--- src/rtl/bcd_result_converter_pkg.sv ---
// Shared definitions for the binary-to-BCD result converter.
package bcd_result_converter_pkg;

  localparam int NUM_DIGITS = 3;
  localparam int BCD_W      = 4;

  typedef enum logic [1:0] {
    IDLE  = 2'd0,
    SHIFT = 2'd1,
    DONE  = 2'd2
  } state_e;

endpackage

--- src/rtl/bcd_result_converter_add3.sv ---
// Double-dabble digit adjust: add 3 to a BCD digit that is 5 or more so the
// following left shift carries correctly into the next decimal digit.
module bcd_add3
  import bcd_result_converter_pkg::*;
(
  input  logic [BCD_W-1:0] digit_i,
  output logic [BCD_W-1:0] digit_o
);

  // Conditional +3 adjust ahead of the shift.
  always_comb begin
    digit_o = digit_i;
    if (digit_i >= BCD_W'(5)) digit_o = digit_i + BCD_W'(3);
  end

endmodule

--- src/rtl/bcd_result_converter.sv ---
// Sequential binary-to-BCD converter for the calculator result. Captures
// magnitude and sign on start, runs one double-dabble step per clock and
// publishes three held BCD digits plus sign with a one-cycle done pulse.
module bcd_result_converter
  import bcd_result_converter_pkg::*;
#(
  parameter int BIN_W = 8
) (
  input  logic             clk,
  input  logic             reset_n,   // active-high despite the name
  input  logic             start,
  input  logic [BIN_W-1:0] bin_in,
  input  logic             sign_in,
  output logic             busy,
  output logic             done,
  output logic [3:0]       hundreds,
  output logic [3:0]       tens,
  output logic [3:0]       ones,
  output logic             sign_out
);

  localparam int BCD_BITS = NUM_DIGITS * BCD_W;
  localparam int SR_W     = BCD_BITS + BIN_W;
  localparam int CNT_W    = $clog2(BIN_W + 1);

  state_e            state_q, state_d;
  logic [SR_W-1:0]   sr_q, sr_d;
  logic [SR_W-1:0]   sr_adj, sr_shift;
  logic [CNT_W-1:0]  cnt_q, cnt_d;
  logic              sign_q, sign_d;
  logic [3:0]        hund_q, hund_d;
  logic [3:0]        tens_q, tens_d;
  logic [3:0]        ones_q, ones_d;
  logic              sout_q, sout_d;
  logic              last_shift;

  // Adjust each BCD field in the upper part of the shift register.
  for (genvar g = 0; g < NUM_DIGITS; g++) begin : g_adj
    bcd_add3 u_add3 (
      .digit_i (sr_q[BIN_W + g*BCD_W +: BCD_W]),
      .digit_o (sr_adj[BIN_W + g*BCD_W +: BCD_W])
    );
  end
  assign sr_adj[BIN_W-1:0] = sr_q[BIN_W-1:0];
  assign sr_shift          = {sr_adj[SR_W-2:0], 1'b0};
  assign last_shift        = (cnt_q == CNT_W'(BIN_W - 1));

  // Next-state and datapath control; outputs only change on the final shift.
  always_comb begin
    state_d = state_q;
    sr_d    = sr_q;
    cnt_d   = cnt_q;
    sign_d  = sign_q;
    hund_d  = hund_q;
    tens_d  = tens_q;
    ones_d  = ones_q;
    sout_d  = sout_q;
    unique case (state_q)
      IDLE: begin
        if (start) begin
          sr_d    = {{BCD_BITS{1'b0}}, bin_in};
          sign_d  = sign_in;
          cnt_d   = '0;
          state_d = SHIFT;
        end
      end
      SHIFT: begin
        sr_d  = sr_shift;
        cnt_d = cnt_q + CNT_W'(1);
        if (last_shift) begin
          hund_d  = sr_shift[BIN_W + 2*BCD_W +: BCD_W];
          tens_d  = sr_shift[BIN_W + BCD_W   +: BCD_W];
          ones_d  = sr_shift[BIN_W           +: BCD_W];
          // Nonzero digits are equivalent to a nonzero captured magnitude,
          // so negative zero is suppressed here.
          sout_d  = sign_q & (|sr_shift[SR_W-1:BIN_W]);
          state_d = DONE;
        end
      end
      DONE:    state_d = IDLE;
      default: state_d = IDLE;
    endcase
  end

  // State and result registers with asynchronous clear.
  always_ff @(posedge clk or posedge reset_n) begin
    if (reset_n) begin
      state_q <= IDLE;
      sr_q    <= '0;
      cnt_q   <= '0;
      sign_q  <= 1'b0;
      hund_q  <= '0;
      tens_q  <= '0;
      ones_q  <= '0;
      sout_q  <= 1'b0;
    end else begin
      state_q <= state_d;
      sr_q    <= sr_d;
      cnt_q   <= cnt_d;
      sign_q  <= sign_d;
      hund_q  <= hund_d;
      tens_q  <= tens_d;
      ones_q  <= ones_d;
      sout_q  <= sout_d;
    end
  end

  assign busy     = (state_q != IDLE);
  assign done     = (state_q == DONE);
  assign hundreds = hund_q;
  assign tens     = tens_q;
  assign ones     = ones_q;
  assign sign_out = sout_q;

endmodule
--- config.mk ---
export PLATFORM = ihp-sg13g2
export DESIGN_NAME = bcd_result_converter
export DESIGN_NICKNAME = d
export VERILOG_FILES = /design/src/rtl/bcd_result_converter_pkg.sv /design/src/rtl/bcd_result_converter_add3.sv /design/src/rtl/bcd_result_converter.sv
export SDC_FILE = /design/constraint.sdc
export NUM_CORES = 1
export LEC_CHECK = 0
export BUFFER_PORTS_ARGS = -buffer_cell sg13g2_buf_1
export CAP_MARGIN = 30
export CORE_UTILIZATION = 55
export CTS_CLUSTER_DIAMETER = 40
export DETAILED_ROUTE_END_ITERATION = 12
export MAX_ROUTING_LAYER = Metal4
export PLACE_DENSITY = 0.83
export SLEW_MARGIN = 15
export SYNTH_ARGS = -nofsm -noshare
export SYNTH_HDL_FRONTEND = slang
export SYNTH_SLANG_ARGS = --single-unit
export TNS_END_PERCENT = 10
--- constraint.sdc ---
create_clock -name clk -period 3.5 [get_ports clk]
set_clock_uncertainty 0.1 [all_clocks]
set_input_delay 0.525 -clock clk [delete_from_list [all_inputs] [get_ports clk]]
set_output_delay 0.525 -clock clk [all_outputs]
set_load 0.01 [all_outputs]
==> results of run 1 <==
==> where the power goes <==
| group | internal (mW) | total [mW] | switching, mW |
|---|---|---|---|
| combinational | 0.191 | 0.457 | 0.265 |
| sequential | 0.886 | 0.988 | 0.102 |
| clock | 0.0941 | 0.190 | 0.0956 |
| total | 1.17 | 1.63 | 0.463 |
==> routing by layer <==
metal   up-vias  wire length (µm)
Metal1      860                 -
Metal2      694              2950
Metal3       13              2570
Metal4        0                66
Metal5        -                 0
==> synth_stat cells <==
master     n
nand4_1    1
nand2_1   23
inv_1     16
nor4_2     1
xor2_1     2
or4_1      1
dfrbpq_1  40
mux2_1     5
nand2b_1   3
nor2_1    22
nor4_1     1
buf_1     11
or2_1      2
xnor2_1    1
o21ai_1   27
a21oi_1   18
buf_8      2
mux2_2     1
nor2b_1    7
a21o_1     3
nand3_1    4
a22oi_1   17
nor3_1     9
==> worst paths after layout <==
check	start	endpoint	cells past startpoint
max	state_q[1]	done	4
min	sr_q[5]	sr_q[5]	2
max reg2reg	state_q[0]	hundreds[3]	6
min reg2reg	sr_q[5]	sr_q[5]	2
max in group asynchronous	reset_n	hundreds[0]	5
min in group asynchronous	reset_n	hundreds[1]	2
==> worst max-delay path: stages (launching register included) <==
cell	delay (ns)
dfrbpq_1	0.27
buf_1	0.20
inv_1	0.13
nor2_1	0.08
buf_1	0.10
==> cells by family (layout without fill, tap and decap cells) <==
group           count (synthesis)  in the layout
flops                          40             40
buf+inv                        29             70
simple gates                   74             74
compound gates                 65             65
mux                             6              6
xor+xnor                        3              3
==> sequential cells by signal (all words and copies together) (netlist names) <==
signal	flops
hundreds	4
sr_q	20
tens	4
sign_out	1
sign_q	1
ones	4
state_q	2
cnt_q	4
==> cell type report <==
class	count	area, µm²	share of cell area [%]
sequential	40	1960	50.2
timing repair buffer	45	327	8.37
clock buffer	9	131	3.35
multi-input combinational	148	1400	35.8
inverter	16	87.1	2.23
==> stage by stage <==
| stage | setup slack (ns) | power [mW] | utilization [%] | cells | hold WS, ns |
|---|---|---|---|---|---|
| after floorplan | 1.97 | 1.32 | - | 217 | 0.163 |
| after global placement | 1.81 | 1.44 | 62.2 | 249 | 0.176 |
| after detailed placement | 1.80 | 1.46 | 62.2 | 249 | 0.185 |
| after CTS | 1.85 | 1.64 | 64.4 | 258 | 0.191 |
| after global routing | 1.75 | 1.74 | 64.4 | 258 | 0.203 |
| final | 1.86 | 1.63 | 64.4 | 258 | 0.188 |
==> flow_summary_export.csv, run 1 <==
group,metric,value,unit
routing,via_per_inst,6.07,
grt,antenna_found_initial,0,
finish,antennaDiodeCount,0,
finish,final_common_cell,"buf_1",
synth,synth_nets,229,
worst_setup_path,worst_setup_path_start_kind,"flip-flop",
floorplan,ioPinCount,27,
timing,max_freq,611,MHz
power_and_ir_drop,powerDensity,419,nW/µm²
synth,yosys.area_share.simple,17.1,%
placement,place_hpwl,4.31,mm
floorplan,die-area,13400,µm²
worst_setup_path,arrival,1.01,ns
timing,rsz0062_at_grt,"no",
synth,ys_ff_latch,40,
synth,synthDominantCellAreaShare,54.9,%
grt,grt_pass1_vias,1563,
worst_setup_path,worst-path-max-fanout,8,
finish,design_area,3900,µm²
placement,place.gp.congestion,0.612,
synth,synth.cell_area,3570,µm²
cts,h-tree-depth,3,
grt,grt_pass1_wl,9.25,mm
grt,use_metal2,15.0,%
grt,gr-usage-metal3,9.85,%
timing,drv_slew,0,
floorplan,fp-row-count,20,
timing,hold_viol_final,0,
cts,tritoncts,"built",
routing,drc,0,
synth,syn_inst,217,
finish,drive_gt1_share,4.26,%
cts,clk_latency,0.22,ns
finish,synthToLayoutAreaGrowth,9.25,%
synth,synth_xor_area_share,1.22,%
timing,period_needed,1.64,ns
grt,grt_most_used_layer,"Metal2",
timing,tns,0,ns
synth,yosys_warnings,1,
routing,vias,1567,
floorplan,taps,0,
outcome,outcome,"finished clean",
timing,finalSetupViolCount,0,
routing,drt_wl_total,5.58,mm
grt,gr-total-overflow,0,
floorplan,die_w,116,µm
synth,synth_comb_area_leader,"compound AO/OA/AOI/OAI gates",
timing,slew_headroom,90.3,%
placement,placed_area,3770,µm²
finish,layout_common_cells,"45 x buf_1, 40 x dfrbpq_1, 27 x o21ai_1",
routing,firstDrtPassIters,4,
cts,ctsHoldBuffers,0,
routing,post_drt_wl_per_cell,21.6,µm
worst_setup_path,path_class,"reg2out",
timing,post-route-period-util,46.8,%
timing,tightest_slew,0.242,ns
power_and_ir_drop,vdd_drop_max,0.00287,V
placement,portBuffers,26,
synth,synthDistinctLibCells,23,
worst_setup_path,crit_required,2.87,ns
finish,final_nets,272,
synth,yosysTopAreaCell,"dfrbpq_1",
cts,clk_pin_slew,0.04,ns
routing,ant_nets,0,
grt,gr-usage-metal4,0,%
worst_setup_path,endpoint_kind,"output port",
cts,cts_buffers,9,
grt,grt_max_degree,9,
grt,grt_usage,8.45,%
cts,cts_root_buf,"buf_4",
cts,cts_buffer_depth,2,
routing,drtIter0Drc,55,
min_path,hp-class,"reg2reg",
power_and_ir_drop,leakagePower,155,nW
timing,drv_fanout,0,
cts,cts_resized,0,
synth,synth-compound-area-share,17.7,%
synth,ys_top_cells_by_area,"dfrbpq_1 55%, o21ai_1 6.9%, a22oi_1 5.2%",
cts,cts_setup_buffers,0,
floorplan,die_h,116,µm
job,max_cap_violations,0,
worst_setup_path,r2r_slack,2.13,ns
synth,synth.area.mux_share,3.10,%
finish,fill_cells,299,
synth,seq_area_frac_synth,54.9,%
floorplan,initial_core_util,58.9,%
cts,clkSinkCount,40,
floorplan,core_area,6060,µm²
synth,postSynthAreaPerCell,16.5,µm²
(Power assumes the default switching activity.)
==> run 2, diff against run 1 <==
--- a/config.mk
+++ b/config.mk
@@ -7,11 +7,11 @@
 export LEC_CHECK = 0
 export BUFFER_PORTS_ARGS = -buffer_cell sg13g2_buf_1
 export CAP_MARGIN = 30
-export CORE_UTILIZATION = 55
+export CORE_UTILIZATION = 51
 export CTS_CLUSTER_DIAMETER = 40
 export DETAILED_ROUTE_END_ITERATION = 12
 export MAX_ROUTING_LAYER = Metal4
-export PLACE_DENSITY = 0.83
+export PLACE_DENSITY = 0.81
 export SLEW_MARGIN = 15
 export SYNTH_ARGS = -nofsm -noshare
 export SYNTH_HDL_FRONTEND = slang
==> constraint.sdc (replaced) <==
create_clock -name clk -period 1.5 [get_ports clk]
set_clock_uncertainty 0.1 [all_clocks]
set_input_delay 0.225 -clock clk [delete_from_list [all_inputs] [get_ports clk]]
set_output_delay 0.225 -clock clk [all_outputs]
set_load 0.01 [all_outputs]
==> run 2 against run 1 <==
Compared with the run above:
- sequential cell count unchanged
- worst hold slack lost 0.10 ns
- total power up 140%
- sequential share of layout area decreased by 0.55 points
- cell area is 1.1% higher
- worst setup slack worse by 1.7 ns
- highest routed layer unchanged
==> flow_summary_export.csv, run 2 (synthesized netlist as in run 1, its figures left out) <==
group,metric,value,unit
routing,vias,1614,
timing,tightest_slew,0.284,ns
floorplan,die_h,119,µm
worst_setup_path,r2r_slack,0.18,ns
min_path,min_path_cells,2,
grt,use_metal2,15.4,%
routing,post_drt_wl_per_cell,22.3,µm
placement,place_hpwl,4.54,mm
finish,multiInputGateArea,1400,µm²
timing,tns,0,ns
floorplan,die_w,119,µm
cts,clkSinkCount,40,
timing,slew_headroom,88.7,%
cts,cts_setup_buffers,0,
floorplan,fp-row-count,21,
grt,grt_most_used_layer,"Metal2",
floorplan,die-area,14100,µm²
cts,h-tree-depth,3,
finish,largest_register_ffs,20,
grt,antenna_found_initial,0,
cts,clk_pin_slew,0.04,ns
timing,period_needed,1.32,ns
grt,gr-usage-metal4,0.539,%
timing,drv_slew,0,
cts,cts_buffers,9,
grt,grt_usage,8.34,%
routing,ant_nets,0,
job,max_cap_violations,0,
cts,cts_buffer_depth,2,
timing,drv_fanout,0,
worst_setup_path,arrival,1.32,ns
timing,post-route-period-util,88.1,%
routing,firstDrtPassIters,4,
worst_setup_path,worst_setup_path_start_kind,"flip-flop",
power_and_ir_drop,leakagePower,180,nW
grt,gr-usage-metal3,8.90,%
finish,final_common_cell,"buf_1",
finish,seqCellArea,1960,µm²
timing,setup_ws,0.179,ns
timing,hold_viol_final,0,
finish,regMostFlops,"sr_q",
routing,via_per_inst,6.16,
worst_setup_path,worst-path-max-fanout,8,
min_path,hp-class,"in2reg",
placement,placed_area,3810,µm²
grt,grt_pass1_vias,1623,
cts,clk_latency,0.23,ns
finish,design_area,3940,µm²
placement,place_ws,0.187,ns
timing,rsz0062_at_grt,"no",
cts,cts_root_buf,"buf_4",
grt,gr-total-overflow,0,
timing,max_freq,757,MHz
finish,layout_common_cells,"44 x buf_1, 40 x dfrbpq_1, 27 x o21ai_1",
finish,final_nets,276,
finish,synthToLayoutAreaGrowth,10.5,%
cts,cts_resized,0,
floorplan,taps,0,
placement,place.gp.congestion,0.597,
power_and_ir_drop,total_power,3.85,mW
finish,final_cell_count_no_fill,262,
routing,drt_wl_total,5.83,mm
floorplan,initial_core_util,54.2,%
power_and_ir_drop,powerDensity,976,nW/µm²
cts,ctsHoldBuffers,0,
grt,grt_pass1_wl,9.45,mm
power_and_ir_drop,vdd_drop_max,0.0101,V
worst_setup_path,crit_required,1.50,ns
finish,drive_gt1_share,6.11,%
finish,fill_cells,363,
worst_setup_path,worst-r2r-cell-count,6,
timing,finalSetupViolCount,0,
worst_setup_path,path_class,"reg2reg",
outcome,outcome,"finished clean",
placement,dpl.cell_count,253,
cts,tritoncts,"built",
worst_setup_path,endpoint_kind,"flip-flop",
grt,grt_max_degree,9,
routing,drc,0,
finish,antennaDiodeCount,0,
floorplan,ioPinCount,27,
placement,portBuffers,26,
floorplan,core_area,6590,µm²
routing,drtIter0Drc,72,
[run 2: stage by stage]
step           utilization (%)  hold WS, ns
2_1_floorplan                -        0.163
3_3_place_gp              57.9        0.178
3_5_place_dp              57.9        0.183
4_1_cts                   59.8       0.0807
5_1_grt                   59.8       0.0720
6_report                  59.8       0.0866
[run 2: path summary, 6_finish.rpt]
check / from / endpoint
worst max-delay path: cnt_q[0] / ones[2]
worst min-delay path: sign_in / sign_q
worst max register to register: cnt_q[0] / ones[2]
worst min register to register: sr_q[2] / sr_q[2]
max in group asynchronous: reset_n / state_q[1]
min in group asynchronous: reset_n / sr_q[17]
[run 2: layout make-up]
class,instances,area share (%)
Multi-Input combinational cell,148,35.4
Timing Repair Buffer,49,9.38
Sequential cell,40,49.7
Clock buffer,9,3.31
Inverter,16,2.21
[run 2: worst max-delay path, stage by stage (launching register included)]
cell	delay [ns]
dfrbpq_1	0.23
nand3_1	0.19
nor4_2	0.19
buf_2	0.18
buf_1	0.17
nor2_1	0.06
a21oi_1	0.07
[run 2: power breakdown]
part	internal, mW	switching (mW)	total [mW]
clock	0.219	0.219	0.438
sequential	2.07	0.236	2.30
combinational	0.459	0.647	1.11
total	2.75	1.10	3.85
[run 2: metal layers]
metal   share of wire, %  routed length (µm)  vias up
Metal1                 -                   -      876
Metal3                43                2520       54
Metal2                52                3030      684
Metal4               4.8                 281        0
Metal5                 0                   0        -
==> run 3, diff against run 2 <==
--- a/config.mk
+++ b/config.mk
@@ -5,6 +5,7 @@
 export SDC_FILE = /design/constraint.sdc
 export NUM_CORES = 1
 export LEC_CHECK = 0
+export ABC_AREA = 1
 export BUFFER_PORTS_ARGS = -buffer_cell sg13g2_buf_1
 export CAP_MARGIN = 30
 export CORE_UTILIZATION = 51
==> run 3 against run 2 <==
Compared with the run above:
- synthesized cell count shrank 4.6%
- clock power grew 2%
- sequential cell count is the same
- total power is essentially flat
- register-to-register slack gained 0.15 ns
- combinational power is essentially flat
- sequential share of layout area grew 2.4 points
- area after synthesis shrank 5.2%
- highest routed layer unchanged
- core utilization shrank 1.4 points
- critical path type unchanged
- critical path depth grew 4
==> flow_summary_export.csv, run 3 <==
group,metric,value,unit
outcome,outcome,"finished clean",
floorplan,fp-row-count,21,
placement,place.gp.congestion,0.621,
floorplan,core_area,6440,µm²
job,max_cap_violations,0,
grt,grt_pass1_vias,1496,
timing,rsz0062_at_grt,"no",
synth,yosysTopAreaCell,"dfrbpq_1",
worst_setup_path,worst-path-max-fanout,4,
finish,largest_register_ffs,20,
floorplan,initial_core_util,52.6,%
synth,syn_inst,207,
synth,synthDistinctLibCells,20,
grt,gr-total-overflow,0,
routing,post_drt_wl_per_cell,22.2,µm
worst_setup_path,r2r_slack,0.33,ns
cts,cts_buffers,9,
timing,hold_viol_final,0,
routing,drt_wl_total,5.57,mm
cts,clkSinkCount,40,
synth,seq_area_frac_synth,57.9,%
power_and_ir_drop,leakagePower,185,nW
synth,yosys_warnings,1,
finish,synthToLayoutAreaGrowth,11.2,%
worst_setup_path,worst_setup_path_start_kind,"flip-flop",
finish,final_common_cell,"dfrbpq_1",
routing,metal4_length,213,µm
routing,drtIter0Drc,97,
cts,h-tree-depth,3,
grt,antenna_found_initial,0,
synth,ys_top_cells_by_area,"dfrbpq_1 58%, nand2_1 8.1%, o21ai_1 7.8%",
cts,cts_setup_buffers,0,
synth,postSynthAreaPerCell,16.4,µm²
finish,layout_common_cells,"40 x dfrbpq_1, 38 x nand2_1, 38 x buf_1",
worst_setup_path,arrival,1.18,ns
timing,tns,0,ns
timing,finalSetupViolCount,0,
worst_setup_path,endpoint_kind,"flip-flop",
synth,synth_common_cells,"40 x dfrbpq_1, 38 x nand2_1, 29 x o21ai_1",
routing,drc,0,
cts,cts_root_buf,"buf_4",
floorplan,die_h,116,µm
placement,portBuffers,26,
timing,slew_headroom,88.3,%
finish,regMostFlops,"sr_q",
cts,ctsHoldBuffers,0,
synth,yosys.cell_count.top_type,"dfrbpq_1",
routing,firstDrtPassIters,4,
finish,design_area,3760,µm²
grt,grt_max_degree,9,
finish,final_nets,265,
timing,drv_slew,0,
timing,post-route-period-util,77.8,%
timing,period_needed,1.17,ns
worst_setup_path,path_class,"reg2reg",
timing,tightest_slew,0.295,ns
routing,ant_nets,0,
placement,dpl.cell_count,242,
cts,clk_latency,0.23,ns
synth,synthDominantCellAreaShare,57.9,%
cts,cts_resized,0,
routing,via_per_inst,5.91,
grt,grt_usage,8.57,%
floorplan,die-area,13600,µm²
synth,ys_ff_latch,40,
synth,synth_nets,219,
placement,placed_area,3630,µm²
floorplan,taps,0,
min_path,hp-class,"in2reg",
power_and_ir_drop,powerDensity,1020,nW/µm²
placement,place_hpwl,4.33,mm
timing,max_freq,857,MHz
synth,synth.cell_area,3390,µm²
cts,tritoncts,"built",
cts,clk_pin_slew,0.04,ns
cts,cts_buffer_depth,2,
finish,drive_gt1_share,7.97,%
power_and_ir_drop,vdd_drop_max,0.00812,V
finish,antennaDiodeCount,0,
routing,wl_metal2,2.89,mm
synth,synth_ff_type,"dfrbpq_1",
routing,route.metal3.wl,2.47,mm
grt,grt_pass1_wl,9.10,mm
power_and_ir_drop,total_power,3.85,mW
routing,vias,1483,
worst_setup_path,crit_required,1.51,ns
finish,final_cell_count_no_fill,251,
timing,holdWs,0.0696,ns
floorplan,ioPinCount,27,
floorplan,die_w,116,µm
timing,drv_fanout,0,
## run 3: cell count changes after synthesis, moves of 3 or more
cell and change:
nand2_1 +15, a21oi_1 -12, a22oi_1 -11, inv_1 +9, buf_1 -8, inv_2 +4
mux2_1 +4, nor2_2 +4, a21o_1 -3, nand3_1 -3, nor3_1 -3
## run 3: cell families after synthesis
| kind of cell | after synthesis | share of synthesized area, % |
|---|---|---|
| xor+xnor | 2 | 0.858 |
| buf+inv | 33 | 5.95 |
| simple gates | 82 | 19.2 |
| flops | 40 | 57.9 |
| compound gates | 41 | 11.3 |
| mux | 9 | 4.82 |
## run 3: power by group
part	switching, mW	total, mW	internal, mW
Clock	0.228	0.448	0.220
Sequential	0.174	2.26	2.08
Combinational	0.692	1.14	0.447
## run 3: cell type report
type,instances,area (µm²)
sequential,40,1960
clock buffer,9,131
timing repair buffer,39,285
multi-input combinational,134,1220
fill,348,2670
inverter,29,165
## run 3: metal layers
metal / track usage [%] / up-vias / part of all wire, %
Metal5: - / - / 0
Metal4: 0 / 0 / 3.8
Metal3: 9.48 / 45 / 44
Metal2: 15.9 / 649 / 52
Metal1: - / 789 / -
## run 3: final timing paths
kind / start / end / cells after the start
min in group asynchronous: reset_n / sign_out / 2
worst min-delay path: bin_in[7] / sr_q[7] / 3
worst max register to register: sr_q[13] / sign_out / 10
worst max-delay path: sr_q[13] / sign_out / 10
max in group asynchronous: reset_n / sr_q[5] / 3
worst min register to register: ones[1] / ones[1] / 2
## run 3: worst max-delay path: stages (launching register included)
cell	delay [ns]
dfrbpq_1	0.20
nor2_2	0.09
nor2b_1	0.08
nor2b_1	0.07
nor2b_1	0.05
nor2_1	0.14
nand2_1	0.08
nor2_1	0.08
nand3_1	0.10
nand2_1	0.05
nand2_1	0.04
## run 3: stage by stage
| step | util (%) | setup WS (ns) |
|---|---|---|
| after floorplan | - | 0.271 |
| after global placement | 56.4 | 0.345 |
| after detailed placement | 56.4 | 0.293 |
| after CTS | 58.5 | 0.314 |
| after global routing | 58.5 | 0.165 |
| final | 58.5 | 0.333 |
